**src/rtl/shreg_ctrl_pkg.sv**
```systemverilog
// Shared definitions for the shift-chain load sequencer: FSM state encoding
// and a constant-evaluable ceiling-log2 used to size counters.
package shreg_ctrl_pkg;

  typedef enum logic [1:0] {
    S_IDLE  = 2'd0,
    S_SHIFT = 2'd1,
    S_LATCH = 2'd2
  } state_t;

  // Bits needed to hold the values 0..n-1; returns 0 for n <= 1.
  function automatic int clog2(input int n);
    int r;
    int v;
    r = 0;
    v = n - 1;
    while (v > 0) begin
      r = r + 1;
      v = v >> 1;
    end
    return r;
  endfunction

endpackage

```
**src/rtl/bit_tick_gen.sv**
```systemverilog
// Bit-period prescaler: counts 0..DIV-1 while enabled, TICK marks the last
// cycle of a period, TICK_NEXT predicts TICK one cycle ahead.
module bit_tick_gen
  import shreg_ctrl_pkg::*;
#(
  parameter int DIV = 1
) (
  input  logic CLK,
  input  logic CLR,
  input  logic CLEAR,
  input  logic ENABLE,
  output logic TICK,
  output logic TICK_NEXT
);

  localparam int CW = (DIV > 1) ? clog2(DIV) : 1;
  localparam logic [CW-1:0] LAST = CW'(DIV - 1);

  logic [CW-1:0] count;
  logic [CW-1:0] count_next;

  always_comb begin
    count_next = count;
    if (CLEAR) begin
      count_next = '0;
    end else if (ENABLE) begin
      count_next = (count == LAST) ? '0 : count + CW'(1);
    end
  end

  always_ff @(posedge CLK or negedge CLR) begin
    if (!CLR) begin
      count <= '0;
    end else begin
      count <= count_next;
    end
  end

  assign TICK      = (count == LAST);
  // Lets the controller register SHIFT_EN so it rises in the tick cycle itself.
  assign TICK_NEXT = (count_next == LAST);

endmodule

```
**src/rtl/shreg_load_ctrl.sv**
```systemverilog
// Loads a parallel word serially into a DFF shift chain: SDO + SHIFT_EN per bit,
// then LATCH/DONE. Define SHREG_LOAD_CTRL_MSB_FIRST_EN to send MSB first.
module shreg_load_ctrl
  import shreg_ctrl_pkg::*;
#(
  parameter int WIDTH = 4,
  parameter int DIV   = 1
) (
  input  logic             CLK,
  input  logic             CLR,
  input  logic             START,
  input  logic             ABORT,
  input  logic [WIDTH-1:0] DIN,
  output logic             READY,
  output logic             BUSY,
  output logic             SDO,
  output logic             SHIFT_EN,
  output logic             LATCH,
  output logic             DONE,
  output logic [1:0]       STATE_DBG
);

  localparam int CW = clog2(WIDTH);
  localparam logic [CW-1:0] LAST_BIT = CW'(WIDTH - 1);

  state_t           state;
  logic [WIDTH-1:0] shadow;
  logic [CW-1:0]    bit_cnt;
  logic             tick;
  logic             tick_next;
  logic             pre_clear;
  logic             pre_enable;
  logic [WIDTH-1:0] load_rest;
  logic             load_lead;
  logic [WIDTH-1:0] shift_rest;
  logic             shift_lead;

  // The shadow holds only the bits not yet on SDO; SDO itself is the register
  // carrying the bit of the current period.
`ifdef SHREG_LOAD_CTRL_MSB_FIRST_EN
  assign load_lead  = DIN[WIDTH-1];
  assign load_rest  = {DIN[WIDTH-2:0], 1'b0};
  assign shift_lead = shadow[WIDTH-1];
  assign shift_rest = {shadow[WIDTH-2:0], 1'b0};
`else
  assign load_lead  = DIN[0];
  assign load_rest  = {1'b0, DIN[WIDTH-1:1]};
  assign shift_lead = shadow[0];
  assign shift_rest = {1'b0, shadow[WIDTH-1:1]};
`endif

  assign pre_clear  = (state != S_SHIFT) || ABORT;
  assign pre_enable = (state == S_SHIFT);

  bit_tick_gen #(.DIV(DIV)) u_tick (
    .CLK       (CLK),
    .CLR       (CLR),
    .CLEAR     (pre_clear),
    .ENABLE    (pre_enable),
    .TICK      (tick),
    .TICK_NEXT (tick_next)
  );

  // Handshake: START is taken on a rising edge where READY=1 and ABORT=0;
  // while BUSY, START is ignored and nothing is queued.
  always_ff @(posedge CLK or negedge CLR) begin
    if (!CLR) begin
      state    <= S_IDLE;
      shadow   <= '0;
      bit_cnt  <= '0;
      SDO      <= 1'b0;
      SHIFT_EN <= 1'b0;
      LATCH    <= 1'b0;
      DONE     <= 1'b0;
    end else begin
      case (state)
        S_IDLE: begin
          LATCH <= 1'b0;
          DONE  <= 1'b0;
          if (START && !ABORT) begin
            state    <= S_SHIFT;
            shadow   <= load_rest;
            bit_cnt  <= '0;
            SDO      <= load_lead;
            SHIFT_EN <= tick_next;
          end else begin
            SDO      <= 1'b0;
            SHIFT_EN <= 1'b0;
          end
        end
        S_SHIFT: begin
          if (ABORT) begin
            state    <= S_IDLE;
            SDO      <= 1'b0;
            SHIFT_EN <= 1'b0;
            LATCH    <= 1'b0;
            DONE     <= 1'b0;
          end else if (tick) begin
            shadow  <= shift_rest;
            bit_cnt <= bit_cnt + CW'(1);
            if (bit_cnt == LAST_BIT) begin
              state    <= S_LATCH;
              SDO      <= 1'b0;
              SHIFT_EN <= 1'b0;
              LATCH    <= 1'b1;
              DONE     <= 1'b1;
            end else begin
              SDO      <= shift_lead;
              SHIFT_EN <= tick_next;
            end
          end else begin
            SHIFT_EN <= tick_next;
          end
        end
        S_LATCH: begin
          state    <= S_IDLE;
          SDO      <= 1'b0;
          SHIFT_EN <= 1'b0;
          LATCH    <= 1'b0;
          DONE     <= 1'b0;
        end
        default: begin
          state    <= S_IDLE;
          SDO      <= 1'b0;
          SHIFT_EN <= 1'b0;
          LATCH    <= 1'b0;
          DONE     <= 1'b0;
        end
      endcase
    end
  end

  assign READY     = (state == S_IDLE);
  assign BUSY      = !READY;
  assign STATE_DBG = state;

endmodule

```
**config.mk**
```make
export PLATFORM = asap7
export DESIGN_NAME = shreg_load_ctrl
export DESIGN_NICKNAME = d
export VERILOG_FILES = /design/src/rtl/shreg_ctrl_pkg.sv /design/src/rtl/bit_tick_gen.sv /design/src/rtl/shreg_load_ctrl.sv
export SDC_FILE = /design/constraint.sdc
export NUM_CORES = 1
export LEC_CHECK = 0
export CORE_UTILIZATION = 35
export CORNER = TC
export CTS_CLUSTER_DIAMETER = 40
export DETAILED_ROUTE_END_ITERATION = 8
export DONT_BUFFER_PORTS = 1
export GPL_TIMING_DRIVEN = 0
export PLACE_DENSITY = 0.6
export SLEW_MARGIN = 20
export SYNTH_ARGS = -nofsm -noshare
export SYNTH_HDL_FRONTEND = slang
export SYNTH_HIERARCHICAL = 1
export SYNTH_MINIMUM_KEEP_SIZE = 0
export SYNTH_SLANG_ARGS = --single-unit
```
**constraint.sdc**
```tcl
# times in ps, capacitances in fF
create_clock -name CLK -period 300 [get_ports CLK]
set_clock_uncertainty 15 [all_clocks]
set_input_delay 45 -clock CLK [delete_from_list [all_inputs] [get_ports CLK]]
set_output_delay 45 -clock CLK [all_outputs]
set_load 1 [all_outputs]
```
==> flow_summary.ini, run 1 <==
[place]
finalWeightedCongestion = 0.4775
io_buffers = 0
place_hpwl_um = 121.2

[sta]
max_freq_mhz = 4277
maxSlewViolCount = 0
finalSetupViolCount = 0
fin_crit_sh_pct = 77.94
rsz0062_at_grt = false
fin_crit_ps = 233.8
tns_ps = 0
hold_viol_final = 0
tightest_slew_ps = 68.60
relSlewSlack_pct = 78.56

[pwr]
powerDensity_nw_per_um2 = 10300
p_leak_nw = 6.243
switchingPower_mw = 0.04062
p_int_mw = 0.07195
seq_power_share_pct = 43.4
combPwrFrac_pct = 31.2
p_sw_share_pct = 36.08
pwr-share-clk_pct = 25.4
vdd_drop_max_mv = 3.113

[global_routing]
grt_pass1_vias = 571
grt_max_degree = 12
grt_usage_pct = 4.119
overflow = 0
grt_pass1_wl_um = 254

[cts]
cts_tree = built
cts_resized = 0
clkSlewWorstSetupHoldPaths_ps = 23
hold_buffers = 3
clk_path_buf_depth = 2
clock-sinks = 11
clk_latency_ps = 41
cts_made_buffers = 3
cts_setup_buffers = 0
root_buffer = BUFx2
htreeDepth = 1

[routing]
wl_m3_um = 62
wirelength_m2_um = 71
vias = 589
ant_nets = 0
wirelength_um = 156
drcViolationCount = 0
viasPerCell = 5.034
drt_iter0_markers = 1
wl_m4_um = 15
firstDrtPassIters = 2
routedWlPerCell_um = 1.333

[floorplanning]
fp-row-count = 18
dieArea_um2 = 49.63
fp.dieH_um = 7.045
core_area_um2 = 24.14
start_util_pct = 36.90
die_w_um = 7.045
io_pins = 16

[worst_setup_path]
cp_common_cell = AND3x2
worst-path-max-fanout = 6
crit_required_ps = 310
criticalPathCategory = reg2reg
cp.arrival_ps = 244
worst_setup_path_end_kind = flop
critPathLaunchType = flop
slowest_stage = DFFASRHQNx1
slowest_delay_ps = 86
worstPathCellList = NAND2x2 -> INVx4 -> AND3x2 -> AO21x2 -> AND3x2

[logic_synthesis]
yosys_warnings = 33
synth.area.top_cells = DFFASRHQNx1 (47%), AOI21x1 (5.2%), OR3x1 (4.9%)
yosys.area.top_type = DFFASRHQNx1
syn-cell-area_um2 = 8.908
synth_top_area_share_pct = 46.81
ys_types = 24
postSynthCellCount = 64
syn_avg_cell_area_um2 = 0.1392
ys_seq_elements = 11
ys_seq_area_share_pct = 46.81

[cells_and_area]
post-route-util_pct = 45.29
diodes = 0
syn2layout_area_growth_pct = 22.75
fin_nets = 90
drive_above_1_share_pct = 27.16
final_cell_mix = DFFASRHQNx1 (11), TIEHIx1 (11), BUFx2 (10), INVx1 (9), OR3x1 (5)

[run]
max_cap_violations = 0

[worst_hold_path]
hold_class = in2reg

[run_status]
status = finished, final reports clean
[through the flow]
step	instance area, um^2	total power [mW]	cells	hold WS [ps]	setup WS [ps]
after floorplan	9.302	0.08014	73	8.837	73.26
after global placement	10.35	0.08344	109	9.076	66.39
after detailed placement	10.35	0.08358	109	9.071	63.97
after CTS	10.86	0.1129	116	1.798	63.92
after global routing	10.94	0.1171	117	4.451	60.10
final	10.94	0.1126	117	7.422	66.18
[power by group through the flow]
| stage | clock [mW] | sequential, mW | combinational [mW] |
|---|---|---|---|
| 2_1_floorplan | 0 | 0.0493 | 0.0308 |
| 3_3_place_gp | 0 | 0.0500 | 0.0334 |
| 3_5_place_dp | 0 | 0.0501 | 0.0335 |
| 4_1_cts | 0.0286 | 0.0491 | 0.0352 |
| 5_1_grt | 0.0309 | 0.0494 | 0.0369 |
| 6_report | 0.0286 | 0.0489 | 0.0351 |
[final timing paths]
kind	from	end	slack [ps]	depth (start not counted)
worst max-delay path	STATE_DBG[1]	SHIFT_EN	66	5
worst min-delay path	DIN[0]	SDO	7	2
worst max register to register	STATE_DBG[1]	SHIFT_EN	66	5
worst min register to register	shadow[1]	shadow[1]	42	1
max in group asynchronous	CLR	STATE_DBG[0]	236	3
min in group asynchronous	CLR	SDO	16	3
[sequential cells by signal, indices dropped and copies added (netlist names)]
register / cells
u_tick/count: 1
DONE: 1
SHIFT_EN: 1
SDO: 1
bit_cnt: 2
STATE_DBG: 2
shadow: 3
[worst max-delay path: cells and delay by family (launching register included)]
family	cells	cell delay (ps)
flops	1	86
simple gates	3	84
compound gates	1	21
buf+inv	1	11
[layer usage]
layer  up-vias  GRT usage, %  part of all wire [%]
M1         232             -                     -
M2         325         9.520                    46
M3          22         6.569                    40
M4          10         2.003                   9.6
M5           0         2.560                   3.8
M6           0             0                     0
M7           -             0                     0
[cell usage after synthesis, drive strengths merged]
cell type,count
INV,12
DFFASRHQN,11
OR3,5
AND3,4
AOI21,4
NAND2,4
AND2,3
AO21,3
BUF,3
OAI21,3
AND4,2
AO22,2
NOR2,2
TIEHI,2
AO32,1
NOR3,1
OA211,1
OAI22,1
[cells by family after synthesis]
| logic type | share of synthesized area [%] |
|---|---|
| flops | 46.81 |
| buf+inv | 9.984 |
| simple gates | 22.75 |
| compound gates | 19.48 |
| other cells | 0.9820 |
[layout make-up]
| class | instances | area (um^2) |
|---|---|---|
| well taps | 36 | 1.050 |
| clock buffers | 4 | 0.2916 |
| repair buffers | 4 | 0.2916 |
| plain buffers | 3 | 0.2916 |
| multi-input cells | 36 | 3.762 |
| inverters | 12 | 0.5978 |
| fillers | 140 | 13.21 |
| flip-flops and latches | 11 | 4.170 |
| tie cells | 11 | 0.4811 |
Power figures use the tool's default switching activity.
==> run 2: changes to the inputs <==
Settings changed: ABC_AREA set to 1, PLACE_DENSITY 0.6 to 0.62.
Clock period 300 ps to 205 ps, I/O delays scaled along.
==> run 2 against run 1 <==
Net effect: the run now ends with setup timing unresolved; fmax up 3.5%; critical endpoint is now DONE; cell count up 31%; non-clock buffer count up 14; sequential power up 72%; largest cell class is now multi-input combinational cells; first-iteration DRC count rose to 17 times the previous value; combinational power rose to 3.8 times the previous value.
==> flow_summary.ini, run 2 <==
[run_status]
status = finished with violations
violations = setup timing

[worst_setup_path]
worst-path-stages = 7
slowest_delay_ps = 61
path_delay_family = flip-flops
reg2reg_to = DONE
crit_required_ps = 215
regToRegSetupSlack_ps = -21
path_buf_inv = 3
critPathLaunchType = flop
r2r-start = STATE_DBG[0]
worstPathCellList = BUFx12 -> INVx8 -> NAND2x2 -> NOR2x2 -> BUFx6f -> OAI21x1 -> OA21x2
criticalPathCategory = reg2reg
worst_setup_path_end_kind = flop
worst-path-max-fanout = 5
slowest_stage = DFFASRHQNx1
cp.arrival_ps = 236
r2r_cells = 7

[pwr]
pwr-share-clk_pct = 16.0
combPwrFrac_pct = 51.5
p_sw_share_pct = 42.99
vdd_drop_max_mv = 8.388
p_int_mw = 0.1472
seq_power_share_pct = 32.5
p_leak_nw = 11.17
power_mw = 0.2582
switchingPower_mw = 0.1110
powerDensity_nw_per_um2 = 17150

[logic_synthesis]
yosys_warnings = 33
synthSimpleGateAreaFrac_pct = 38.55
syn-cell-area_um2 = 11.46
synth_comb_area_leader = simple AND/OR/NAND/NOR gates
synth_top_area_share_pct = 36.39
synth-main-ff-cell = DFFASRHQNx1
ys_top_cells_by_count = INVx1 (13), DFFASRHQNx1 (11), NAND2x1 (9), NOR2x1 (9)
yosys.area.top_type = DFFASRHQNx1
ys_seq_area_share_pct = 36.39
synth.area.top_cells = DFFASRHQNx1 (36%), NAND2x2 (8.9%), OAI21x1 (7.1%)
synth_compound_area_share_pct = 12.98
syn_avg_cell_area_um2 = 0.1398
synthArstFlopShare_pct = 100.0
ys_types = 22
postSynthCellCount = 82
synthXorXnorAreaFrac_pct = 0
synth_fa_ha_area_share_pct = 0
ys_seq_elements = 11
synth.most_common_cell = INVx1

[floorplanning]
io_pins = 16
core_area_um2 = 30.62
start_util_pct = 37.43
die_w_um = 7.722
dieArea_um2 = 59.63
fp-row-count = 20
fp.dieH_um = 7.722

[sta]
fin_crit_sh_pct = 110.2
rsz0062_at_grt = true
hold_ws_ps = 1.912
maxSlewViolCount = 0
hold_viol_final = 0
relSlewSlack_pct = 81.25
max_freq_mhz = 4425
fin_crit_ps = 226.0
finalSetupViolCount = 10
tightest_slew_ps = 59.99
setup_ws_ps = -21.00

[cells_and_area]
syn2layout_area_growth_pct = 31.42
fillers = 163
final_cells = 153
regMostFlops = shadow
largest_register_ffs = 3
layout_commonest_cell = BUFx2
diodes = 0
seq_area_um2 = 4.170
multi_input_area_um2 = 5.963
final_cell_mix = BUFx2 (14), DFFASRHQNx1 (11), TIEHIx1 (11), INVx1 (10), NAND2x1 (9)
post-route-util_pct = 49.19
fin_nets = 122
drive_above_1_share_pct = 40.71

[global_routing]
grt_pass1_wl_um = 333
grt_pass1_vias = 757
grt_usage_pct = 4.599
grt_max_degree = 12
overflow = 0

[routing]
drcViolationCount = 0
routedWlPerCell_um = 1.307
drt_iter0_markers = 17
viasPerCell = 4.928
ant_nets = 0
firstDrtPassIters = 3
wirelength_um = 200
vias = 754

[place]
place_hpwl_um = 152.7
io_buffers = 0
dpl.cell_count = 131
finalWeightedCongestion = 0.4576
pre_cts_slack_ps = -51.91

[cts]
htreeDepth = 1
root_buffer = BUFx2
clkSlewWorstSetupHoldPaths_ps = 22
clk_path_buf_depth = 2
clk_latency_ps = 41
clock-sinks = 11
cts_tree = built
cts_made_buffers = 3

[run]
max_cap_violations = 0

[worst_hold_path]
hold_class = in2async
run 2: changes by cell type in the layout (fill, tap and decap cells not counted), sizes merged, moves of 3 or more:
cell	previous run	this run
BUF	11	25
NAND2	4	16
NOR2	2	11
OR3	5	0
AND3	4	0
INV	12	16
OAI21	3	7
AO21	3	0
NOR3	1	4
run 2: final cells by class:
type / instances / share of cell area, %
multi-input combinational: 50 / 39.59
sequential: 11 / 27.69
timing repair buffer: 18 / 10.75
tap: 40 / 7.744
inverter: 16 / 6.099
tie: 11 / 3.195
buffer: 3 / 3.001
clock buffer: 4 / 1.936
run 2: cells by family after synthesis:
group	count (synthesis)
AND/OR/NAND/NOR	37
AO/OA/AOI/OAI	13
buffers and inverters	19
other	2
flip-flops	11
run 2: worst max-delay path by stage:
stage / start / slack [ps] / to
after floorplan: STATE_DBG[0] / -38 / SHIFT_EN
after global placement: STATE_DBG[0] / -49 / SHIFT_EN
after detailed placement: STATE_DBG[0] / -52 / SHIFT_EN
after CTS: STATE_DBG[0] / -21 / bit_cnt[1]
after global routing: STATE_DBG[0] / -26 / DONE
final: STATE_DBG[0] / -21 / DONE
run 2: per-stage QoR:
step	setup TNS (ps)	instance area, um^2
finish	-150.7	15.06
global placement	-231.8	13.06
detailed placement	-249.3	13.06
floorplan	-126.2	11.90
global route	-213.3	15.06
CTS	-151.8	15.03
run 2: layer usage:
layer,vias to the layer above,track usage [%],routed length [um]
M7,-,0,0
M3,36,9.159,99
M1,297,-,-
M4,13,2.242,21
M6,0,0,0
M5,0,2.575,11
M2,408,8.690,67
run 2: worst reg2reg max path: cells and delay by family (launching register included):
| kind | cells | stage delay [ps] |
|---|---|---|
| flip-flops | 1 | 61 |
| AND/OR/NAND/NOR | 2 | 32 |
| buffers and inverters | 3 | 62 |
| AO/OA/AOI/OAI | 2 | 42 |
run 2: power groups by stage:
| stage | registers (mW) | clock network, mW | logic [mW] |
|---|---|---|---|
| global route | 0.0848 | 0.0442 | 0.139 |
| floorplan | 0.0841 | 0 | 0.107 |
| global placement | 0.0852 | 0 | 0.114 |
| CTS | 0.0839 | 0.0417 | 0.134 |
| detailed placement | 0.0855 | 0 | 0.116 |
| finish | 0.0839 | 0.0414 | 0.133 |
run 2: repair_timing:
item                                    CTS  global route
gates resized for setup                   6             2
hold buffers                              9             0
endpoints found under the setup margin   12            11
endpoints found under the hold margin    16             0
pin swaps                                11            10
setup buffers                             9             0
==> run 3: changes to the inputs <==
Settings changed: CAP_MARGIN set to 20, CTS_BUF_LIST set to BUFx16f_ASAP7_75t_R, PLACE_DENSITY 0.62 to not set.
==> run 3 against run 2 <==
Net effect: core utilization is 2.9 points higher; non-clock buffer count shrank 2; fmax grew 0.56%; cell area rose by 5.9%; flip-flop and latch count unchanged; register-to-register slack is essentially flat; clock power increased to 3.2 times the previous value; clock-buffer cell count fell by 1; sequential share of layout area decreased by 1.5 points; largest cell class unchanged; first-iteration DRC count is 5.9% lower; the flow finishes with violations (hold timing, setup timing); highest routed layer unchanged; total power grew 39%.
==> flow_summary.ini, run 3 (synthesis gave the netlist of run 2 again) <==
[floorplanning]
start_util_pct = 37.43
dieArea_um2 = 59.63
die_w_um = 7.722
io_pins = 16
fp-row-count = 20
fp.dieH_um = 7.722
core_area_um2 = 30.62

[routing]
routedWlPerCell_um = 1.338
viasPerCell = 4.947
firstDrtPassIters = 3
wirelength_um = 202
drcViolationCount = 0
vias = 747
wl_m4_um = 16
wirelength_m2_um = 73
drt_iter0_markers = 16
ant_nets = 0
wl_m3_um = 98

[sta]
relSlewSlack_pct = 83.32
setup_ws_ps = -19.75
fin_crit_sh_pct = 109.6
fin_crit_ps = 224.8
hold_viol_final = 3
max_freq_mhz = 4449
finalSetupViolCount = 10
rsz0062_at_grt = true
hold_ws_ps = -0.2743
tightest_slew_ps = 53.38
maxSlewViolCount = 0

[pwr]
combPwrFrac_pct = 39.8
vdd_drop_max_mv = 10.88
p_int_mw = 0.2367
seq_power_share_pct = 23.4
p_leak_nw = 12.79
switchingPower_mw = 0.1227
pwr-share-clk_pct = 36.8
powerDensity_nw_per_um2 = 22530
p_sw_share_pct = 34.13
power_mw = 0.3594

[cells_and_area]
drive_above_1_share_pct = 40.54
largest_register_ffs = 3
final_cells = 151
seq_area_um2 = 4.170
diodes = 0
fillers = 162
syn2layout_area_growth_pct = 39.18
post-route-util_pct = 52.10
fin_nets = 120
regMostFlops = shadow
final_cell_mix = INVx1 (12), DFFASRHQNx1 (11), TIEHIx1 (11), NAND2x2 (9)
layout_commonest_cell = INVx1
multi_input_area_um2 = 6.138

[global_routing]
grt_pass1_wl_um = 350
grt_pass1_vias = 721
grt_usage_pct = 4.853
grt_max_degree = 12
overflow = 0

[run_status]
status = finished with violations
violations = hold timing, setup timing

[cts]
cts_made_buffers = 3
clk_latency_ps = 35
htreeDepth = 1
clkSlewWorstSetupHoldPaths_ps = 8
clock-sinks = 11
clk_path_buf_depth = 2
root_buffer = BUFx16f
cts_tree = built

[worst_setup_path]
crit_required_ps = 203
worst-path-max-fanout = 5
critPathLaunchType = flop
criticalPathCategory = reg2reg
cp.arrival_ps = 223
worst_setup_path_end_kind = flop

[worst_hold_path]
hold_class = in2async

[place]
place_hpwl_um = 150.9
dpl.cell_count = 131
finalWeightedCongestion = 0.4581
io_buffers = 0
pre_cts_slack_ps = -52.66

[run]
max_cap_violations = 0
[run 3: changes by cell type in the layout (fill, tap and decap cells not counted), moves of 2 or more]
cell and change:
BUFx16f +3, BUFx2 -9, BUFx6f +2, INVx1 +2, NAND2x1 -2, NAND2x2 +2
[run 3: path summary, 6_finish.rpt]
kind	startpoint	end	slack, ps	cells past startpoint
setup reg to reg	STATE_DBG[0]	shadow[2]	-20	6
setup / recovery	STATE_DBG[0]	shadow[2]	-20	6
min in group CLK	DIN[1]	shadow[0]	2	4
max in group asynchronous	CLR	SHIFT_EN	163	2
hold / removal	CLR	bit_cnt[0]	-0.3	2
hold reg to reg	shadow[2]	shadow[2]	46	1
[run 3: stage by stage]
stage / setup TNS [ps] / instance area [um^2]
6_report: -152.4 / 15.95
5_1_grt: -210.3 / 15.95
4_1_cts: -156.0 / 15.73
3_5_place_dp: -262.5 / 13.06
3_3_place_gp: -244.9 / 13.06
2_1_floorplan: -126.2 / 11.90
[run 3: power by group through the flow]
stage,Sequential [mW],Clock (mW),Combinational [mW]
6_report,0.0841,0.132,0.143
3_5_place_dp,0.0849,0,0.116
2_1_floorplan,0.0841,0,0.107
4_1_cts,0.0842,0.134,0.141
3_3_place_gp,0.0847,0,0.114
5_1_grt,0.0851,0.137,0.151
[run 3: cell type report]
type / instances / share of cell area (%)
Buffer: 3 / 2.834
Tie cell: 11 / 3.016
Clock inverter: 1 / 0.2742
Inverter: 16 / 5.667
Timing Repair Buffer: 16 / 10.24
Tap cell: 40 / 7.313
Multi-Input combinational cell: 50 / 38.48
Clock buffer: 3 / 6.033
Sequential cell: 11 / 26.14
[run 3: worst max-delay path: stages, from the launching register on]
cell and delay (ps):
DFFASRHQNx1 58, BUFx12 33, AND2x4 22, NAND2x2 14, AOI21x1 22, BUFx3 27, OAI21x1 11
[run 3: timing repair]
| item | 4_1_cts | 5_1_grt |
|---|---|---|
| endpoints found under the hold margin | 13 | 0 |
| hold buffers | 4 | 0 |
| gates resized for setup | 6 | 3 |
| setup buffers | 11 | 1 |
| cloned | 0 | 0 |
| pin swaps | 13 | 9 |
| endpoints found under the setup margin | 11 | 10 |
[run 3: per-layer routing]
layer / GRT usage [%] / part of all wire, % / vias to the layer above
M4: 2.172 / 7.9 / 15
M6: 0 / 0 / 0
M1: - / - / 293
M3: 8.839 / 49 / 26
M5: 3.362 / 6.9 / 0
M7: 0 / 0 / -
M2: 9.745 / 36 / 413
